<file path="src/rtl/syn_hazard_resolver_if.sv">
// ID-stage / detector / hazard-control bundle seen by the hazard resolver.
// No storage; the bundle carries only signals, so it adds no latency.
// No handshake: the control outputs gate the pipeline, and the detector follows pipe_en.
interface syn_hazard_resolver_if #(
  parameter int CNT_W = 16
);
  logic [4:0]       id_req_a;
  logic [4:0]       id_req_b;
  logic             id_use_a;
  logic             id_use_b;
  logic             id_wen;
  logic             id_is_load;
  logic             id_mem;
  logic             ex_collision_a;
  logic             dm_collision_a;
  logic             ex_collision_b;
  logic             dm_collision_b;
  logic             branch_taken;
  logic             dm_ready;
  logic [1:0]       fwd_a_sel;
  logic [1:0]       fwd_b_sel;
  logic             pc_en;
  logic             ifid_en;
  logic             ifid_flush;
  logic             idex_bubble;
  logic             pipe_en;
  logic             detector_en;
  logic [CNT_W-1:0] stall_cnt;
  logic [CNT_W-1:0] flush_cnt;

  // Pipeline side: drives ID/detector/memory status, observes hazard controls.
  modport master (
    output id_req_a, id_req_b, id_use_a, id_use_b, id_wen, id_is_load, id_mem,
    output ex_collision_a, dm_collision_a, ex_collision_b, dm_collision_b,
    output branch_taken, dm_ready,
    input  fwd_a_sel, fwd_b_sel, pc_en, ifid_en, ifid_flush, idex_bubble,
    input  pipe_en, detector_en, stall_cnt, flush_cnt
  );

  // Resolver side.
  modport slave (
    input  id_req_a, id_req_b, id_use_a, id_use_b, id_wen, id_is_load, id_mem,
    input  ex_collision_a, dm_collision_a, ex_collision_b, dm_collision_b,
    input  branch_taken, dm_ready,
    output fwd_a_sel, fwd_b_sel, pc_en, ifid_en, ifid_flush, idex_bubble,
    output pipe_en, detector_en, stall_cnt, flush_cnt
  );
endinterface

</file>
<file path="src/rtl/syn_hazard_resolver.sv">
// Turns detector collision flags into forwarding selects, load-use stalls, branch flushes, memory-wait freezes.
// Forwarding and control are combinational in the same cycle; the counters update on the event-cycle edge.
// A data-memory wait freezes the whole pipe. A load-use stall holds PC/IF-ID and bubbles ID/EX.
module syn_hazard_resolver #(
  parameter int CNT_W = 16
) (
  input logic               clk,
  input logic               rst,
  syn_hazard_resolver_if.slave hz
);

  // EX/DM history of the instructions in flight. This mirrors the collision detector's own history.
  logic ex_v, ex_wen, ex_ld, ex_mem;
  logic dm_v, dm_wen, dm_mem;

  logic exh_a, exh_b, dmh_a, dmh_b;
  logic mem_wait, lu_hazard;
  logic stall_evt, flush_evt;

  logic             pc_en, ifid_en, ifid_flush, idex_bubble, pipe_en;
  logic [1:0]       fwd_a_sel, fwd_b_sel;
  logic [CNT_W-1:0] stall_cnt, flush_cnt;

  // A hit only counts when the ID instruction really reads the source and the older instruction writes.
  // r0 is excluded, so the detector's zeroed reset state can never produce a hit.
  assign exh_a = hz.ex_collision_a & hz.id_use_a & ex_v & ex_wen & (hz.id_req_a != 5'd0);
  assign exh_b = hz.ex_collision_b & hz.id_use_b & ex_v & ex_wen & (hz.id_req_b != 5'd0);
  assign dmh_a = hz.dm_collision_a & hz.id_use_a & dm_v & dm_wen & (hz.id_req_a != 5'd0);
  assign dmh_b = hz.dm_collision_b & hz.id_use_b & dm_v & dm_wen & (hz.id_req_b != 5'd0);

  assign mem_wait  = dm_v & dm_mem & ~hz.dm_ready;
  assign lu_hazard = (exh_a | exh_b) & ex_ld;

  // A counter event needs the pipe to actually move. A memory wait therefore masks both counters.
  assign flush_evt = rst & ~mem_wait & hz.branch_taken;
  assign stall_evt = rst & ~mem_wait & ~hz.branch_taken & lu_hazard;

  // Advance the EX/DM history whenever the pipe registers load. A bubble enters EX as an empty slot.
  always_ff @(posedge clk or negedge rst) begin
    if (!rst) begin
      ex_v   <= 1'b0;
      ex_wen <= 1'b0;
      ex_ld  <= 1'b0;
      ex_mem <= 1'b0;
      dm_v   <= 1'b0;
      dm_wen <= 1'b0;
      dm_mem <= 1'b0;
    end else if (pipe_en) begin
      ex_v   <= ~idex_bubble;
      ex_wen <= hz.id_wen     & ~idex_bubble;
      ex_ld  <= hz.id_is_load & ~idex_bubble;
      ex_mem <= hz.id_mem     & ~idex_bubble;
      dm_v   <= ex_v;
      dm_wen <= ex_wen;
      dm_mem <= ex_mem;
    end
  end

  // Priority control: memory wait freezes everything, then branch flush, then load-use stall, then run.
  always_comb begin
    pc_en       = 1'b0;
    ifid_en     = 1'b0;
    ifid_flush  = 1'b0;
    idex_bubble = 1'b0;
    pipe_en     = 1'b0;
    if (!rst || mem_wait) begin
      pc_en   = 1'b0;
      ifid_en = 1'b0;
      pipe_en = 1'b0;
    end else if (hz.branch_taken) begin
      pc_en       = 1'b1;
      ifid_en     = 1'b1;
      ifid_flush  = 1'b1;
      idex_bubble = 1'b1;
      pipe_en     = 1'b1;
    end else if (lu_hazard) begin
      idex_bubble = 1'b1;
      pipe_en     = 1'b1;
    end else begin
      pc_en   = 1'b1;
      ifid_en = 1'b1;
      pipe_en = 1'b1;
    end
  end

  // Forwarding selects: the youngest producer (EX) wins over DM.
  always_comb begin
    fwd_a_sel = 2'b00;
    fwd_b_sel = 2'b00;
    if (rst) begin
      if (exh_a)      fwd_a_sel = 2'b01;
      else if (dmh_a) fwd_a_sel = 2'b10;
      if (exh_b)      fwd_b_sel = 2'b01;
      else if (dmh_b) fwd_b_sel = 2'b10;
    end
  end

  // Saturating event counters. They stick at all-ones instead of wrapping.
  always_ff @(posedge clk or negedge rst) begin
    if (!rst) begin
      stall_cnt <= '0;
      flush_cnt <= '0;
    end else begin
      if (stall_evt && (stall_cnt != {CNT_W{1'b1}})) stall_cnt <= stall_cnt + 1'b1;
      if (flush_evt && (flush_cnt != {CNT_W{1'b1}})) flush_cnt <= flush_cnt + 1'b1;
    end
  end

  assign hz.fwd_a_sel   = fwd_a_sel;
  assign hz.fwd_b_sel   = fwd_b_sel;
  assign hz.pc_en       = pc_en;
  assign hz.ifid_en     = ifid_en;
  assign hz.ifid_flush  = ifid_flush;
  assign hz.idex_bubble = idex_bubble;
  assign hz.pipe_en     = pipe_en;
  assign hz.detector_en = pipe_en;
  assign hz.stall_cnt   = stall_cnt;
  assign hz.flush_cnt   = flush_cnt;

endmodule

</file>
<file path="src/flat_wrapper.sv">
// flat-port wrapper written by rule: the top's interface ports become plain ports
module syn_hazard_resolver_flat 
#(
  parameter int CNT_W = 16
)
  (clk, rst, hz_id_req_a, hz_id_req_b, hz_id_use_a, hz_id_use_b, hz_id_wen, hz_id_is_load, hz_id_mem, hz_ex_collision_a, hz_dm_collision_a, hz_ex_collision_b, hz_dm_collision_b, hz_branch_taken, hz_dm_ready, hz_fwd_a_sel, hz_fwd_b_sel, hz_pc_en, hz_ifid_en, hz_ifid_flush, hz_idex_bubble, hz_pipe_en, hz_detector_en, hz_stall_cnt, hz_flush_cnt);
  syn_hazard_resolver_if #(.CNT_W(CNT_W)) hz_i ();
  input logic clk;
  input logic rst;
  input wire logic [$bits(hz_i.id_req_a)-1:0] hz_id_req_a;
  input wire logic [$bits(hz_i.id_req_b)-1:0] hz_id_req_b;
  input wire logic [$bits(hz_i.id_use_a)-1:0] hz_id_use_a;
  input wire logic [$bits(hz_i.id_use_b)-1:0] hz_id_use_b;
  input wire logic [$bits(hz_i.id_wen)-1:0] hz_id_wen;
  input wire logic [$bits(hz_i.id_is_load)-1:0] hz_id_is_load;
  input wire logic [$bits(hz_i.id_mem)-1:0] hz_id_mem;
  input wire logic [$bits(hz_i.ex_collision_a)-1:0] hz_ex_collision_a;
  input wire logic [$bits(hz_i.dm_collision_a)-1:0] hz_dm_collision_a;
  input wire logic [$bits(hz_i.ex_collision_b)-1:0] hz_ex_collision_b;
  input wire logic [$bits(hz_i.dm_collision_b)-1:0] hz_dm_collision_b;
  input wire logic [$bits(hz_i.branch_taken)-1:0] hz_branch_taken;
  input wire logic [$bits(hz_i.dm_ready)-1:0] hz_dm_ready;
  output wire logic [$bits(hz_i.fwd_a_sel)-1:0] hz_fwd_a_sel;
  output wire logic [$bits(hz_i.fwd_b_sel)-1:0] hz_fwd_b_sel;
  output wire logic [$bits(hz_i.pc_en)-1:0] hz_pc_en;
  output wire logic [$bits(hz_i.ifid_en)-1:0] hz_ifid_en;
  output wire logic [$bits(hz_i.ifid_flush)-1:0] hz_ifid_flush;
  output wire logic [$bits(hz_i.idex_bubble)-1:0] hz_idex_bubble;
  output wire logic [$bits(hz_i.pipe_en)-1:0] hz_pipe_en;
  output wire logic [$bits(hz_i.detector_en)-1:0] hz_detector_en;
  output wire logic [$bits(hz_i.stall_cnt)-1:0] hz_stall_cnt;
  output wire logic [$bits(hz_i.flush_cnt)-1:0] hz_flush_cnt;
  assign hz_i.id_req_a = hz_id_req_a;
  assign hz_i.id_req_b = hz_id_req_b;
  assign hz_i.id_use_a = hz_id_use_a;
  assign hz_i.id_use_b = hz_id_use_b;
  assign hz_i.id_wen = hz_id_wen;
  assign hz_i.id_is_load = hz_id_is_load;
  assign hz_i.id_mem = hz_id_mem;
  assign hz_i.ex_collision_a = hz_ex_collision_a;
  assign hz_i.dm_collision_a = hz_dm_collision_a;
  assign hz_i.ex_collision_b = hz_ex_collision_b;
  assign hz_i.dm_collision_b = hz_dm_collision_b;
  assign hz_i.branch_taken = hz_branch_taken;
  assign hz_i.dm_ready = hz_dm_ready;
  assign hz_fwd_a_sel = hz_i.fwd_a_sel;
  assign hz_fwd_b_sel = hz_i.fwd_b_sel;
  assign hz_pc_en = hz_i.pc_en;
  assign hz_ifid_en = hz_i.ifid_en;
  assign hz_ifid_flush = hz_i.ifid_flush;
  assign hz_idex_bubble = hz_i.idex_bubble;
  assign hz_pipe_en = hz_i.pipe_en;
  assign hz_detector_en = hz_i.detector_en;
  assign hz_stall_cnt = hz_i.stall_cnt;
  assign hz_flush_cnt = hz_i.flush_cnt;
  syn_hazard_resolver #(.CNT_W(CNT_W)) u_core (.clk(clk), .rst(rst), .hz(hz_i));
endmodule
</file>
<file path="config.mk">
export PLATFORM = asap7
export DESIGN_NAME = syn_hazard_resolver_flat
export DESIGN_NICKNAME = d
export VERILOG_FILES = /design/src/rtl/syn_hazard_resolver_if.sv /design/src/rtl/syn_hazard_resolver.sv /design/src/flat_wrapper.sv
export SDC_FILE = /design/constraint.sdc
export NUM_CORES = 1
export LEC_CHECK = 0
export ABC_AREA = 1
export ABC_CLOCK_PERIOD_IN_PS = 250
export BUFFER_PORTS_ARGS = -buffer_cell BUFx2_ASAP7_75t_R
export CORE_MARGIN = 0.5
export CORE_UTILIZATION = 40
export CORNER = BC
export CTS_BUF_LIST = BUFx2_ASAP7_75t_R
export CTS_CLUSTER_SIZE = 24
export DETAILED_ROUTE_END_ITERATION = 7
export PLACE_DENSITY = 0.67
export SYNTH_ARGS = -nofsm -noshare
export SYNTH_HDL_FRONTEND = slang
export SYNTH_SLANG_ARGS = --single-unit
</file>
<file path="constraint.sdc">
# times in ps, capacitances in fF
create_clock -name clk -period 250 [get_ports clk]
set_input_delay 50 -clock clk [delete_from_list [all_inputs] [get_ports clk]]
set_output_delay 50 -clock clk [all_outputs]
set_load 2 [all_outputs]
</file>
Word-level counts from Yosys, hierarchy flattened
Index checks and enable logic that the tools add are counted.

storage, ports and cells
  bits in registers = 39
  bits of input ports = 23

cells by class
  equality and inequality tests = 2
  reduce and logical (&&, ||, !) cells = 6
  $add $sub $neg = 2
  multiplexer cells = 15
  bitwise operators = 31

operators with widths
  cell                   count
  $add 16x1->16 const B  2
  $ne 16x16->1 const B   2
  $and 1x1->1            26
  $mux 2                 6
  $reduce_bool 5->1      2
  $mux 1                 9
  $not 1->1              4
  $logic_and 1x1->1      2
  $logic_not 1->1        1
  $logic_or 1x1->1       1
  $or 1x1->1             1

Logic depth before layout (Yosys ltp)
Gate-level depths: netlist of the first run.

  depth after elaboration = 11
  gate-level depth with buffers = 10

Worst setup path before layout of the first run
No wires, ideal clock.

  path type = register -> register
  start = register u_core.stall_cnt[4] (netlist: u_core.hz.stall_cnt[4])
  end = register u_core.stall_cnt[2] (netlist: u_core.hz.stall_cnt[2])
  stages on the path, launching flop included = 10
  path slack = 22.2 ps
  data arrival time = 212.5 ps
  required time = 234.7 ps
  path through = DFFASRHQNx1 -> NOR2x1 -> NAND2x2 -> NOR2x2 -> NAND2x1 -> OAI21x1 -> NOR2x2 -> BUFx12f -> NAND2x2 -> OAI21x1

on the way
  cells in the longest elaborated chain, start to end = 2

RTL lines
  item                    RTL line                    text
  start, declared         syn_hazard_resolver.sv:22   logic [CNT_W-1:0] stall_cnt, flush_cnt;
  start signal, assigned  syn_hazard_resolver.sv:104  if (stall_evt && (stall_cnt != {CNT_W{1'b1}})) stall_cnt <= stall_cnt + 1'b1;
  $ne 16x16->1            syn_hazard_resolver.sv:104
  $logic_and 1x1->1       syn_hazard_resolver.sv:104

Every way passes these cells.
A chain may end at the register's enable or synchronous reset.

Worst setup path in the final report of the first run
  start = register u_core.ex_v
  end = output hz_idex_bubble

on the way
  cells in the longest elaborated chain, start to end = 8
  elaborated cells between the ends (all ways) = 11

RTL lines
  item                                          RTL line                                              text
  start, declared                               syn_hazard_resolver.sv:13                             logic ex_v, ex_wen, ex_ld, ex_mem;
  start signal, assigned                        syn_hazard_resolver.sv:49                             ex_v <= ~idex_bubble;
  $and 1x1->1 (on tied branches) (3 in series)  syn_hazard_resolver.sv:26, syn_hazard_resolver.sv:27
  $or 1x1->1 *                                  syn_hazard_resolver.sv:32                             assign lu_hazard = (exh_a | exh_b) & ex_ld;
  $and 1x1->1 *                                 syn_hazard_resolver.sv:32
  $mux 1 *                                      syn_hazard_resolver.sv:76                             end else if (lu_hazard) begin
  $mux 1 *                                      syn_hazard_resolver.sv:70                             end else if (hz.branch_taken) begin
  $mux 1 *                                      syn_hazard_resolver.sv:66                             if (!rst || mem_wait) begin
  end, declared                                 flat_wrapper.sv:28                                    output wire logic [$bits(hz_i.idex_bubble)-1:0] hz_idex_bubble;

Mark *: on every way between the ends. The rest lies on a longest branch, timed or not.

==> reports/results.md, run 1 <==
## Run status
• **status** completed

## Clock network
• **clock input transition at the sequential cells of the worst setup and hold paths** 24 ps
• **insertion delay of the later-clocked pin in the worst-skew pair** 38 ps
• **CTS Buf Count** 5
• **Root Driver** BUFx2_ASAP7_75t_R
• **clock tree from TritonCTS** done
• **maximum clock path buffer count** 2
• **maximum level of the CTS H-tree** 2
• **number of clock sinks** 39

## Placed design
• **total cell area at the placement stage** 46.0 um2
• **number of buffers added on ports** 64
• **Placed Cells incl. Taps** 450
• **estimated wirelength of the detail-placed design** 514 um
• **Final Wtd Congestion** 0.532

## Power and ir drop
• **power consumption** 0.728 mW
• **Max IR drop VDD** 0.00311 V
• **PD cells** 15500 nW/um2
• **Lkg Pwr** 25.4 nW

## Floorplan
• **initial cell density of the core** 41.2%
• **placeable core region** 90.8 um2
• **Total Die Area** 114 um2
• **ports placed on the boundary** 65
• **Horiz. Die Dim** 10.7 um
• **Die H** 10.7 um
• **Core Rows** 35

## Drt
• **Detail Route M4 WL** 65 um
• **M3 Routed Length** 302 um
• **first-iteration detailed-routing DRC count** 71
• **routed length per placed instance** 1.41 um
• **M2 layer wirelength in the final routing** 261 um
• **DRC** 0
• **routed via count** 2608
• **routed vias/inst** 5.67
• **First-pass DRT Iterations** 4
• **number of nets with antenna violations after detailed routing** 0
• **Routed Wire Length** 649 um

## Finish
• **share of cells above drive strength 1** 32.3%
• **total number of nets in the final design** 414
• **post-route design area** 46.8 um2
• **layout-stage area growth over the synthesis result** 25.0%
• **diode count** 0
• **non-filler instance count after layout** 460
• **FILL cells** 511

## Synthesis
• **most repeated cell in the gate-level netlist after synthesis** INVx1_ASAP7_75t_R
• **fraction of post-synthesis cell area in the top cell type by area** 39.5%
• **sequential cell area fraction in the yosys report** 39.5%
• **warning count from the yosys run** 1
• **dominant cell type by area after synthesis** DFFASRHQNx1_ASAP7_75t_R
• **top cells by count, synth** 46 x INVx1_ASAP7_75t_R, 41 x NOR2x1_ASAP7_75t_R, 39 x DFFASRHQNx1_ASAP7_75t_R
• **share of flip-flops with an asynchronous set or reset after synthesis** 100%
• **synthesized cell area** 37.4 um2
• **synthesized area per cell** 0.136 um2
• **ys flop type** DFFASRHQNx1_ASAP7_75t_R
• **synthesized flop and latch total** 39
• **number of unique standard cell types used by synthesis** 26
• **leading post-synthesis cells by cell area** DFFASRHQNx1_ASAP7_75t_R 39%, XOR2x2_ASAP7_75t_R 9.9%, NOR2x1_ASAP7_75t_R 9.6%, OAI21x1_ASAP7_75t_R 8.1%, NAND2x1_ASAP7_75t_R 7.7%
• **count of mapped cells out of synthesis** 275

## Worst setup path
• **start-to-end type of the worst setup path** reg -> out
• **category of the worst setup path capture point** primary output
• **flop2flop setup slack** 21 ps
• **endpoint required time on the critical path** 200 ps
• **crit path launch type** flop
• **endpoint arrival time on the critical path** 192 ps
• **critical path peak fanout** 3

## STA
• **slew of the pin with the lowest slew margin** 87.7 ps
• **final critical path time including I/O delays and setup** 242 ps
• **accumulated negative setup slack** 0 ps
• **setup repair after global routing missed its margin** yes
• **number of max-slew violations in the final report** 0
• **post-route fraction of the period consumed by the critical path** 96.8%
• **max_slew headroom** 72.6%
• **post-route clock skew** 3.69 ps
• **number of endpoints with negative hold slack in the final report** 0
• **max frequency** 4.13 GHz
• **count of final setup violators** 0

## Global routing
• **via count of the first global-routing pass** 2446
• **Total GRT Usage** 7.32%
• **wire length of the first global-routing pass** 1080 um
• **total congestion overflow after global routing** 0
• **maximum number of pins on one net before global-route repair** 40

## Flow run
• **count of maximum capacitance violations** 0

## Hold path
• **Hold/Removal Path Class** in -> reg

power breakdown:
part / switching (mW) / internal, mW
clock network: 0.0730 / 0.0323
logic: 0.166 / 0.154
registers: 0.0511 / 0.250
total: 0.291 / 0.437
worst paths after layout:
kind / from / end / cells past startpoint
hold / removal: hz_id_wen / u_core.ex_wen / 3
setup / recovery: u_core.ex_v / hz_idex_bubble / 8
max in group asynchronous: rst / u_core.hz.stall_cnt[5] / 2
setup reg to reg: u_core.ex_v / u_core.hz.stall_cnt[5] / 11
min in group asynchronous: rst / u_core.hz.flush_cnt[3] / 2
hold reg to reg: u_core.ex_mem / u_core.ex_mem / 1
registers in the layout (all words and copies together) (netlist names):
name and flops:
u_core.ex_v 1, u_core.ex_wen 1, u_core.dm_wen 1, u_core.hz.flush_cnt 16, u_core.ex_ld 1, u_core.hz.stall_cnt 16
u_core.dm_mem 1, u_core.ex_mem 1, u_core.dm_v 1
cell usage in the layout (no fill, tap or decap), types with 6 or more instances in the layout:
cell type,count
TIEHIx1_ASAP7_75t_R,39
BUFx3_ASAP7_75t_R,12
OAI21x1_ASAP7_75t_R,26
AOI21x1_ASAP7_75t_R,15
AO21x1_ASAP7_75t_R,8
BUFx2_ASAP7_75t_R,69
NAND2x1_ASAP7_75t_R,33
DFFASRHQNx1_ASAP7_75t_R,39
NOR2x1_ASAP7_75t_R,41
INVx1_ASAP7_75t_R,46
XOR2x2_ASAP7_75t_R,23
INVx2_ASAP7_75t_R,6
layer usage:
layer / share of wire, % / GRT usage [%] / up-vias
M6: 0 / 0 / 0
M4: 10 / 2.39 / 26
M3: 47 / 14.0 / 124
M7: 0 / 0 / -
M5: 3.1 / 2.02 / 0
M2: 40 / 17.5 / 1422
M1: - / - / 1036
final cells by class:
| cell class | count | area [um2] | share of cell area (%) |
|---|---|---|---|
| Inverter | 52 | 2.36 | 5.05 |
| Timing Repair Buffer | 76 | 5.79 | 12.4 |
| Multi-Input combinational cell | 178 | 19.7 | 42.1 |
| Tie cell | 39 | 1.71 | 3.64 |
| Tap cell | 70 | 2.04 | 4.36 |
| Clock buffer | 6 | 0.437 | 0.934 |
| Sequential cell | 39 | 14.8 | 31.6 |
stage by stage:
stage	setup WS (ps)	utilization [%]	hold WS, ps
after global routing	-2.90	51.5	17.5
final	8.09	51.5	19.9
after global placement	27.2	50.7	37.9
after floorplan	22.2	-	33.1
after CTS	1.91	51.1	18.2
after detailed placement	22.0	50.7	38.2
critical path: stages (launching register included):
cell                     delay (ps)
DFFASRHQNx1_ASAP7_75t_R          53
INVx1_ASAP7_75t_R                14
NAND2x1_ASAP7_75t_R              12
NOR2x1_ASAP7_75t_R               11
OAI21x1_ASAP7_75t_R              13
AOI21x1_ASAP7_75t_R              13
NOR2x1_ASAP7_75t_R               15
NOR2x1_ASAP7_75t_R                9
BUFx3_ASAP7_75t_R                14
what timing repair did:
action	in CTS	in global routing
endpoints found under the setup margin	0	3
setup buffers	0	4
resized for setup	0	1
hold buffers	0	0
cell families after synthesis:
kind of cell | Yosys count | synth area share (%)
other | 1 | 0.117
buffers and inverters | 57 | 7.79
XOR/XNOR | 23 | 9.85
flip-flops | 39 | 39.5
AO/OA/AOI/OAI | 55 | 16.7
AND/OR/NAND/NOR | 100 | 26.1
No activity file was read; power rests on OpenSTA's default activity.
==> inputs of run 2 (changes only) <==
--- a/config.mk
+++ b/config.mk
@@ -5,16 +5,16 @@
 export SDC_FILE = /design/constraint.sdc
 export NUM_CORES = 1
 export LEC_CHECK = 0
-export ABC_AREA = 1
 export ABC_CLOCK_PERIOD_IN_PS = 250
 export BUFFER_PORTS_ARGS = -buffer_cell BUFx2_ASAP7_75t_R
 export CORE_MARGIN = 0.5
 export CORE_UTILIZATION = 40
 export CORNER = BC
 export CTS_BUF_LIST = BUFx2_ASAP7_75t_R
-export CTS_CLUSTER_SIZE = 24
+export CTS_CLUSTER_SIZE = 25
 export DETAILED_ROUTE_END_ITERATION = 7
-export PLACE_DENSITY = 0.67
+export GPL_TIMING_DRIVEN = 0
+export PLACE_DENSITY = 0.69
 export SYNTH_ARGS = -nofsm -noshare
 export SYNTH_HDL_FRONTEND = slang
 export SYNTH_SLANG_ARGS = --single-unit
==> run 2 against run 1 <==
Effect of this change:
- design area fell by 16%
- sequential power fell by 6.6%
- sequential share of layout area rose by 5.8 points
- count of clock-buffer cells in the layout fell by 1
- utilization rose by 1.1 points
==> reports/results.md, run 2 <==
## Clock network
• **maximum level of the CTS H-tree** 2
• **insertion delay of the later-clocked pin in the worst-skew pair** 39 ps
• **clock input transition at the sequential cells of the worst setup and hold paths** 26 ps
• **maximum clock path buffer count** 2
• **CTS Buf Count** 5
• **number of clock sinks** 39
• **clock tree from TritonCTS** done
• **number of hold-repair buffers added at the cts stage** 0
• **Root Driver** BUFx2_ASAP7_75t_R

## Placed design
• **number of buffers added on ports** 64
• **Worst Setup Slack post-DPL** -52.9 ps
• **Final Wtd Congestion** 0.506
• **estimated wirelength of the detail-placed design** 402 um

## STA
• **worst hold slack across all endpoints** 11.6 ps
• **final critical path time including I/O delays and setup** 244 ps
• **number of max-slew violations in the final report** 0
• **post-route clock skew** 3.55 ps
• **max frequency** 4.11 GHz
• **slew of the pin with the lowest slew margin** 88.6 ps
• **count of final setup violators** 0
• **final worst slack** 6.50 ps
• **post-route fraction of the period consumed by the critical path** 97.4%
• **setup repair after global routing missed its margin** no
• **number of endpoints with negative hold slack in the final report** 0
• **max_slew headroom** 72.3%

## Flow run
• **count of maximum capacitance violations** 0

## Synthesis
• **most repeated cell in the gate-level netlist after synthesis** INVx1_ASAP7_75t_R
• **dominant cell type by area after synthesis** DFFASRHQNx1_ASAP7_75t_R
• **ys flop type** DFFASRHQNx1_ASAP7_75t_R
• **synthesized cell area** 30.5 um2
• **synthesized flop and latch total** 39
• **number of unique standard cell types used by synthesis** 29
• **count of mapped cells out of synthesis** 207
• **leading post-synthesis cells by cell area** DFFASRHQNx1_ASAP7_75t_R 48%, XNOR2x2_ASAP7_75t_R 11%, INVx1_ASAP7_75t_R 6.3%, AND3x1_ASAP7_75t_R 3.4%, NOR2x1_ASAP7_75t_R 3.2%
• **synthesized area per cell** 0.147 um2
• **share of flip-flops with an asynchronous set or reset after synthesis** 100%
• **sequential cell area fraction in the yosys report** 48.4%
• **warning count from the yosys run** 1
• **top cells by count, synth** 44 x INVx1_ASAP7_75t_R, 39 x DFFASRHQNx1_ASAP7_75t_R, 20 x XNOR2x2_ASAP7_75t_R
• **fraction of post-synthesis cell area in the top cell type by area** 48.4%

## Worst setup path
• **reg-to-reg critical path endpoint** u_core.hz.flush_cnt[11]
• **endpoint required time on the critical path** 200 ps
• **start-to-end type of the worst setup path** in -> out
• **endpoint arrival time on the critical path** 194 ps
• **flop2flop setup slack** 14 ps
• **Worst path slowest cell** OA31x2_ASAP7_75t_R
• **largest incremental delay on the critical path** 39 ps
• **critical path launch point** rst
• **ordered list of cells on the worst path** BUFx4f > OA31x2 > BUFx2 > OA21x2 > BUFx3
• **category of the worst setup path capture point** primary output
• **crit path launch type** input port
• **R2R Path Start** u_core.hz.flush_cnt[1]
• **worst r2r path cells** 6
• **critical path peak fanout** 45

## Power and ir drop
• **share of total power in sequential cells** 47.6%
• **sw frac** 36.0%
• **share of total power in the clock network** 17.7%
• **Sw Pwr** 0.213 mW
• **Max IR drop VDD** 0.00297 V
• **Gate power share** 34.7%
• **power consumption** 0.593 mW
• **Lkg Pwr** 21.8 nW
• **PD cells** 15000 nW/um2
• **internal portion of total power** 0.380 mW

## Global routing
• **wire length of the first global-routing pass** 902 um
• **Total GRT Usage** 7.19%
• **maximum number of pins on one net before global-route repair** 46
• **total congestion overflow after global routing** 0
• **via count of the first global-routing pass** 2112

## Drt
• **routed vias/inst** 5.69
• **first-iteration detailed-routing DRC count** 8
• **routed length per placed instance** 1.37 um
• **routed via count** 2180
• **number of nets with antenna violations after detailed routing** 0
• **First-pass DRT Iterations** 3
• **DRC** 0
• **Routed Wire Length** 524 um

## Run status
• **status** completed

## Floorplan
• **ports placed on the boundary** 65
• **placeable core region** 75.1 um2
• **Core Rows** 32
• **Die H** 9.73 um
• **Total Die Area** 94.8 um2
• **Horiz. Die Dim** 9.73 um
• **initial cell density of the core** 40.6%

## Finish
• **most used cells in the layout excluding fill and tap cells** 69 x BUFx2_ASAP7_75t_R, 44 x INVx1_ASAP7_75t_R, 39 x DFFASRHQNx1_ASAP7_75t_R, 39 x TIEHIx1_ASAP7_75t_R, 20 x XNOR2x2_ASAP7_75t_R
• **layout-stage area growth over the synthesis result** 29.6%
• **share of cells above drive strength 1** 39.2%
• **commonest non-fill, non-tap cell in the layout** BUFx2_ASAP7_75t_R
• **largest registers ranked by flip-flop count** u_core.hz.flush_cnt x16, u_core.hz.stall_cnt x16
• **diode count** 0
• **post-layout utilization of the core** 52.6%
• **FILL cells** 402
• **total number of nets in the final design** 342

## Hold path
• **Hold/Removal Path Class** in -> async

run 2: cell count changes after synthesis, moves of 5 or more:
cell                 change
AND3x1_ASAP7_75t_R       +8
AND4x1_ASAP7_75t_R       +5
AO21x1_ASAP7_75t_R       -7
AOI21x1_ASAP7_75t_R     -12
INVx2_ASAP7_75t_R        -6
NAND2x1_ASAP7_75t_R     -27
NOR2x1_ASAP7_75t_R      -30
OA21x2_ASAP7_75t_R       +8
OAI21x1_ASAP7_75t_R     -21
OR3x1_ASAP7_75t_R        +6
OR4x1_ASAP7_75t_R        +7
OR5x1_ASAP7_75t_R        +5
XNOR2x2_ASAP7_75t_R     +20
XOR2x2_ASAP7_75t_R      -23
run 2: worst max-delay path by stage:
| stage | end | cells past startpoint |
|---|---|---|
| 4_1_cts | hz_ifid_en | 6 |
| 3_5_place_dp | hz_pc_en | 6 |
| 2_1_floorplan | u_core.hz.flush_cnt[11] | 6 |
| 5_1_grt | hz_ifid_en | 6 |
| 3_3_place_gp | hz_pc_en | 6 |
| 6_report | hz_ifid_en | 5 |
run 2: worst max-delay path: cells and delay by family:
| family | cells | cell delay, ps |
|---|---|---|
| AO/OA/AOI/OAI | 2 | 60 |
| buffers and inverters | 3 | 67 |
run 2: cell families after synthesis:
kind of cell / after synthesis / synth area share [%]
simple gates: 71 / 22.3
flops: 39 / 48.4
buf+inv: 49 / 7.74
compound gates: 25 / 9.75
other cells: 1 / 0.143
xor+xnor: 22 / 11.7
run 2: stage by stage:
stage / instance area (um2) / setup TNS, ps / instances
after floorplan: 32.2 / 0 / 245
after global placement: 38.7 / -927 / 373
after detailed placement: 38.7 / -934 / 373
after CTS: 39.5 / 0 / 383
after global routing: 39.5 / 0 / 383
final: 39.5 / 0 / 383
run 2: cell type report:
cell class | count | area (um2) | share of cell area (%)
plain buffers | 4 | 0.365 | 0.922
clock buffers | 5 | 0.365 | 0.922
clock inverters | 2 | 0.117 | 0.295
inverters | 44 | 1.92 | 4.87
multi-input cells | 118 | 13.3 | 33.7
flip-flops and latches | 39 | 14.8 | 37.4
well taps | 64 | 1.87 | 4.72
tie cells | 39 | 1.71 | 4.31
repair buffers | 68 | 5.09 | 12.9
run 2: timing repair:
action | 4_1_cts | 5_1_grt
gates resized for setup | 4 | 1
setup buffers | 4 | 0
pin swaps | 3 | 2
setup endpoints to repair | 14 | 1
run 2: power by group through the flow:
stage / registers (mW) / clock network [mW] / logic (mW)
after floorplan: 0.285 / 0 / 0.144
after global placement: 0.290 / 0 / 0.198
after detailed placement: 0.290 / 0 / 0.200
after CTS: 0.282 / 0.107 / 0.207
after global routing: 0.286 / 0.114 / 0.216
final: 0.282 / 0.105 / 0.206
run 2: layer usage:
layer  global-route usage (%)  up-vias  wire length (um)
M6                          0        0                 0
M1                          -      852                 -
M5                       2.59        0                22
M4                       2.75       44                45
M3                       13.7      112               252
M7                          0        -                 0
M2                       16.3     1172               204
==> inputs of run 3 (changes only) <==
--- a/config.mk
+++ b/config.mk
@@ -15,6 +15,7 @@
 export DETAILED_ROUTE_END_ITERATION = 7
 export GPL_TIMING_DRIVEN = 0
 export PLACE_DENSITY = 0.69
+export SETUP_SLACK_MARGIN = 30.0
 export SYNTH_ARGS = -nofsm -noshare
 export SYNTH_HDL_FRONTEND = slang
 export SYNTH_SLANG_ARGS = --single-unit
==> run 3 against run 2 <==
Effect of this change:
- the flow now finishes with violations (negative setup slack)
- die area unchanged
- clock power is 12% higher
- largest power group unchanged
- global-route usage grew 0.35 points
- flip-flop and latch count stayed put
- worst setup slack got worse by 9.5 ps
- non-clock buffer count grew 16
- count of clock-buffer cells in the layout increased by 1
==> reports/results.md, run 3 (same netlist as run 2, synthesis figures left out) <==
## Clock network
• **maximum clock path buffer count** 2
• **clock input transition at the sequential cells of the worst setup and hold paths** 26 ps
• **number of clock sinks** 39
• **CTS Buf Count** 5
• **number of hold-repair buffers added at the cts stage** 0
• **maximum level of the CTS H-tree** 2
• **clock tree from TritonCTS** done
• **Root Driver** BUFx2_ASAP7_75t_R
• **insertion delay of the later-clocked pin in the worst-skew pair** 41 ps

## STA
• **number of endpoints with negative hold slack in the final report** 0
• **slew of the pin with the lowest slew margin** 55.1 ps
• **worst hold slack across all endpoints** 3.30 ps
• **setup repair after global routing missed its margin** yes
• **count of final setup violators** 1
• **final critical path time including I/O delays and setup** 253 ps
• **post-route clock skew** 4.81 ps
• **number of max-slew violations in the final report** 0
• **post-route fraction of the period consumed by the critical path** 101%
• **max_slew headroom** 82.8%
• **max frequency** 3.95 GHz
• **final worst slack** -2.96 ps

## Placed design
• **total cell area at the placement stage** 38.7 um2
• **estimated wirelength of the detail-placed design** 411 um
• **Worst Setup Slack post-DPL** -55.2 ps
• **Final Wtd Congestion** 0.498
• **number of buffers added on ports** 64

## Power and ir drop
• **Lkg Pwr** 24.6 nW
• **Max IR drop VDD** 0.00289 V
• **power consumption** 0.636 mW
• **PD cells** 15200 nW/um2

## Floorplan
• **Die H** 9.73 um
• **initial cell density of the core** 40.6%
• **placeable core region** 75.1 um2
• **Total Die Area** 94.8 um2
• **Core Rows** 32
• **ports placed on the boundary** 65
• **Horiz. Die Dim** 9.73 um

## Global routing
• **Total GRT Usage** 7.54%
• **GR peak layer** M2
• **GR Layer Usage M3** 14.6%
• **via count of the first global-routing pass** 2216
• **total congestion overflow after global routing** 0
• **wire length of the first global-routing pass** 942 um
• **grt M4 use** 2.79%
• **M2 usage** 16.8%
• **maximum number of pins on one net before global-route repair** 46

## Finish
• **FILL cells** 457
• **post-route design area** 42.0 um2
• **largest registers ranked by flip-flop count** u_core.hz.flush_cnt x16, u_core.hz.stall_cnt x16
• **total number of nets in the final design** 358
• **share of cells above drive strength 1** 43.2%
• **diode count** 0
• **commonest non-fill, non-tap cell in the layout** BUFx2_ASAP7_75t_R
• **post-layout utilization of the core** 55.9%
• **most used cells in the layout excluding fill and tap cells** 63 x BUFx2_ASAP7_75t_R, 42 x INVx1_ASAP7_75t_R, 39 x DFFASRHQNx1_ASAP7_75t_R, 39 x TIEHIx1_ASAP7_75t_R, 21 x BUFx3_ASAP7_75t_R
• **layout-stage area growth over the synthesis result** 37.6%

## Run status
• **violated checks** negative setup slack
• **status** finished with violations

## Worst setup path
• **start-to-end type of the worst setup path** reg -> out
• **crit path launch type** flop
• **Worst path slowest cell** DFFASRHQNx1_ASAP7_75t_R
• **CP bufs+invs** 3
• **critical path peak fanout** 4
• **ordered list of cells on the worst path** NOR2x1 > AND4x1 > OA21x2 > INVx2 > OA21x2 > BUFx3 > BUFx6f
• **Worst path top cell family by delay** flip-flops
• **largest incremental delay on the critical path** 48 ps
• **category of the worst setup path capture point** primary output
• **endpoint required time on the critical path** 200 ps
• **endpoint arrival time on the critical path** 203 ps
• **most frequent cell on the critical path** OA21x2_ASAP7_75t_R

## Drt
• **DRC** 0
• **Routed Wire Length** 559 um
• **first-iteration detailed-routing DRC count** 38
• **routed via count** 2280
• **routed length per placed instance** 1.40 um
• **number of nets with antenna violations after detailed routing** 0
• **routed vias/inst** 5.70
• **First-pass DRT Iterations** 2

## Hold path
• **Hold/Removal Path Class** in -> async

## Flow run
• **count of maximum capacitance violations** 0

## run 3: changes by cell type in the layout (fill, tap and decap cells not counted)
cell / delta
BUFx2_ASAP7_75t_R: -6
INVx1_ASAP7_75t_R: -2
BUFx6f_ASAP7_75t_R: +8
AND2x4_ASAP7_75t_R: +1
NOR3x2_ASAP7_75t_R: +1
BUFx12f_ASAP7_75t_R: +1
AND2x2_ASAP7_75t_R: -1
INVx3_ASAP7_75t_R: +2
BUFx4f_ASAP7_75t_R: -1
BUFx3_ASAP7_75t_R: +15
NOR3x1_ASAP7_75t_R: -1
## run 3: worst paths after layout
check	start	endpoint	slack, ps	cells past startpoint
max in group asynchronous	rst	u_core.ex_v	228	1
worst min-delay path	rst	u_core.hz.flush_cnt[3]	3	1
worst min register to register	u_core.hz.flush_cnt[15]	u_core.hz.flush_cnt[15]	40	1
worst max-delay path	u_core.ex_wen	hz_pc_en	-3	7
worst max register to register	u_core.hz.flush_cnt[3]	u_core.hz.flush_cnt[11]	30	6
min in group clk	hz_id_mem	u_core.ex_mem	22	3
## run 3: timing repair
action	CTS	global route
pin swaps	10	13
resized for setup	20	13
setup endpoints to repair	36	22
setup buffers	10	9
cloned	0	0
## run 3: power by group
group / switching (mW) / internal [mW]
clock: 0.0816 / 0.0367
sequential: 0.0297 / 0.244
combinational: 0.116 / 0.127
## run 3: routing by layer
| layer | share of wire [%] | wire, um |
|---|---|---|
| M6 | 0 | 0 |
| M3 | 49 | 276 |
| M4 | 7.3 | 41 |
| M2 | 39 | 217 |
| M5 | 4.3 | 24 |
| M7 | 0 | 0 |
## run 3: cell type report
| type | count | area, um2 | area share (%) |
|---|---|---|---|
| well taps | 64 | 1.87 | 4.45 |
| repair buffers | 83 | 6.97 | 16.6 |
| inverters | 44 | 1.95 | 4.65 |
| clock inverters | 2 | 0.146 | 0.347 |
| flip-flops and latches | 39 | 14.8 | 35.2 |
| plain buffers | 5 | 0.598 | 1.42 |
| multi-input cells | 118 | 13.5 | 32.2 |
| clock buffers | 6 | 0.437 | 1.04 |
| tie cells | 39 | 1.71 | 4.06 |
## run 3: through the flow
| stage | std cells | setup TNS (ps) |
|---|---|---|
| floorplan | 245 | 0 |
| global placement | 373 | -983 |
| detailed placement | 373 | -1005 |
| CTS | 391 | -4.21 |
| global route | 400 | -12.3 |
| finish | 400 | -2.96 |
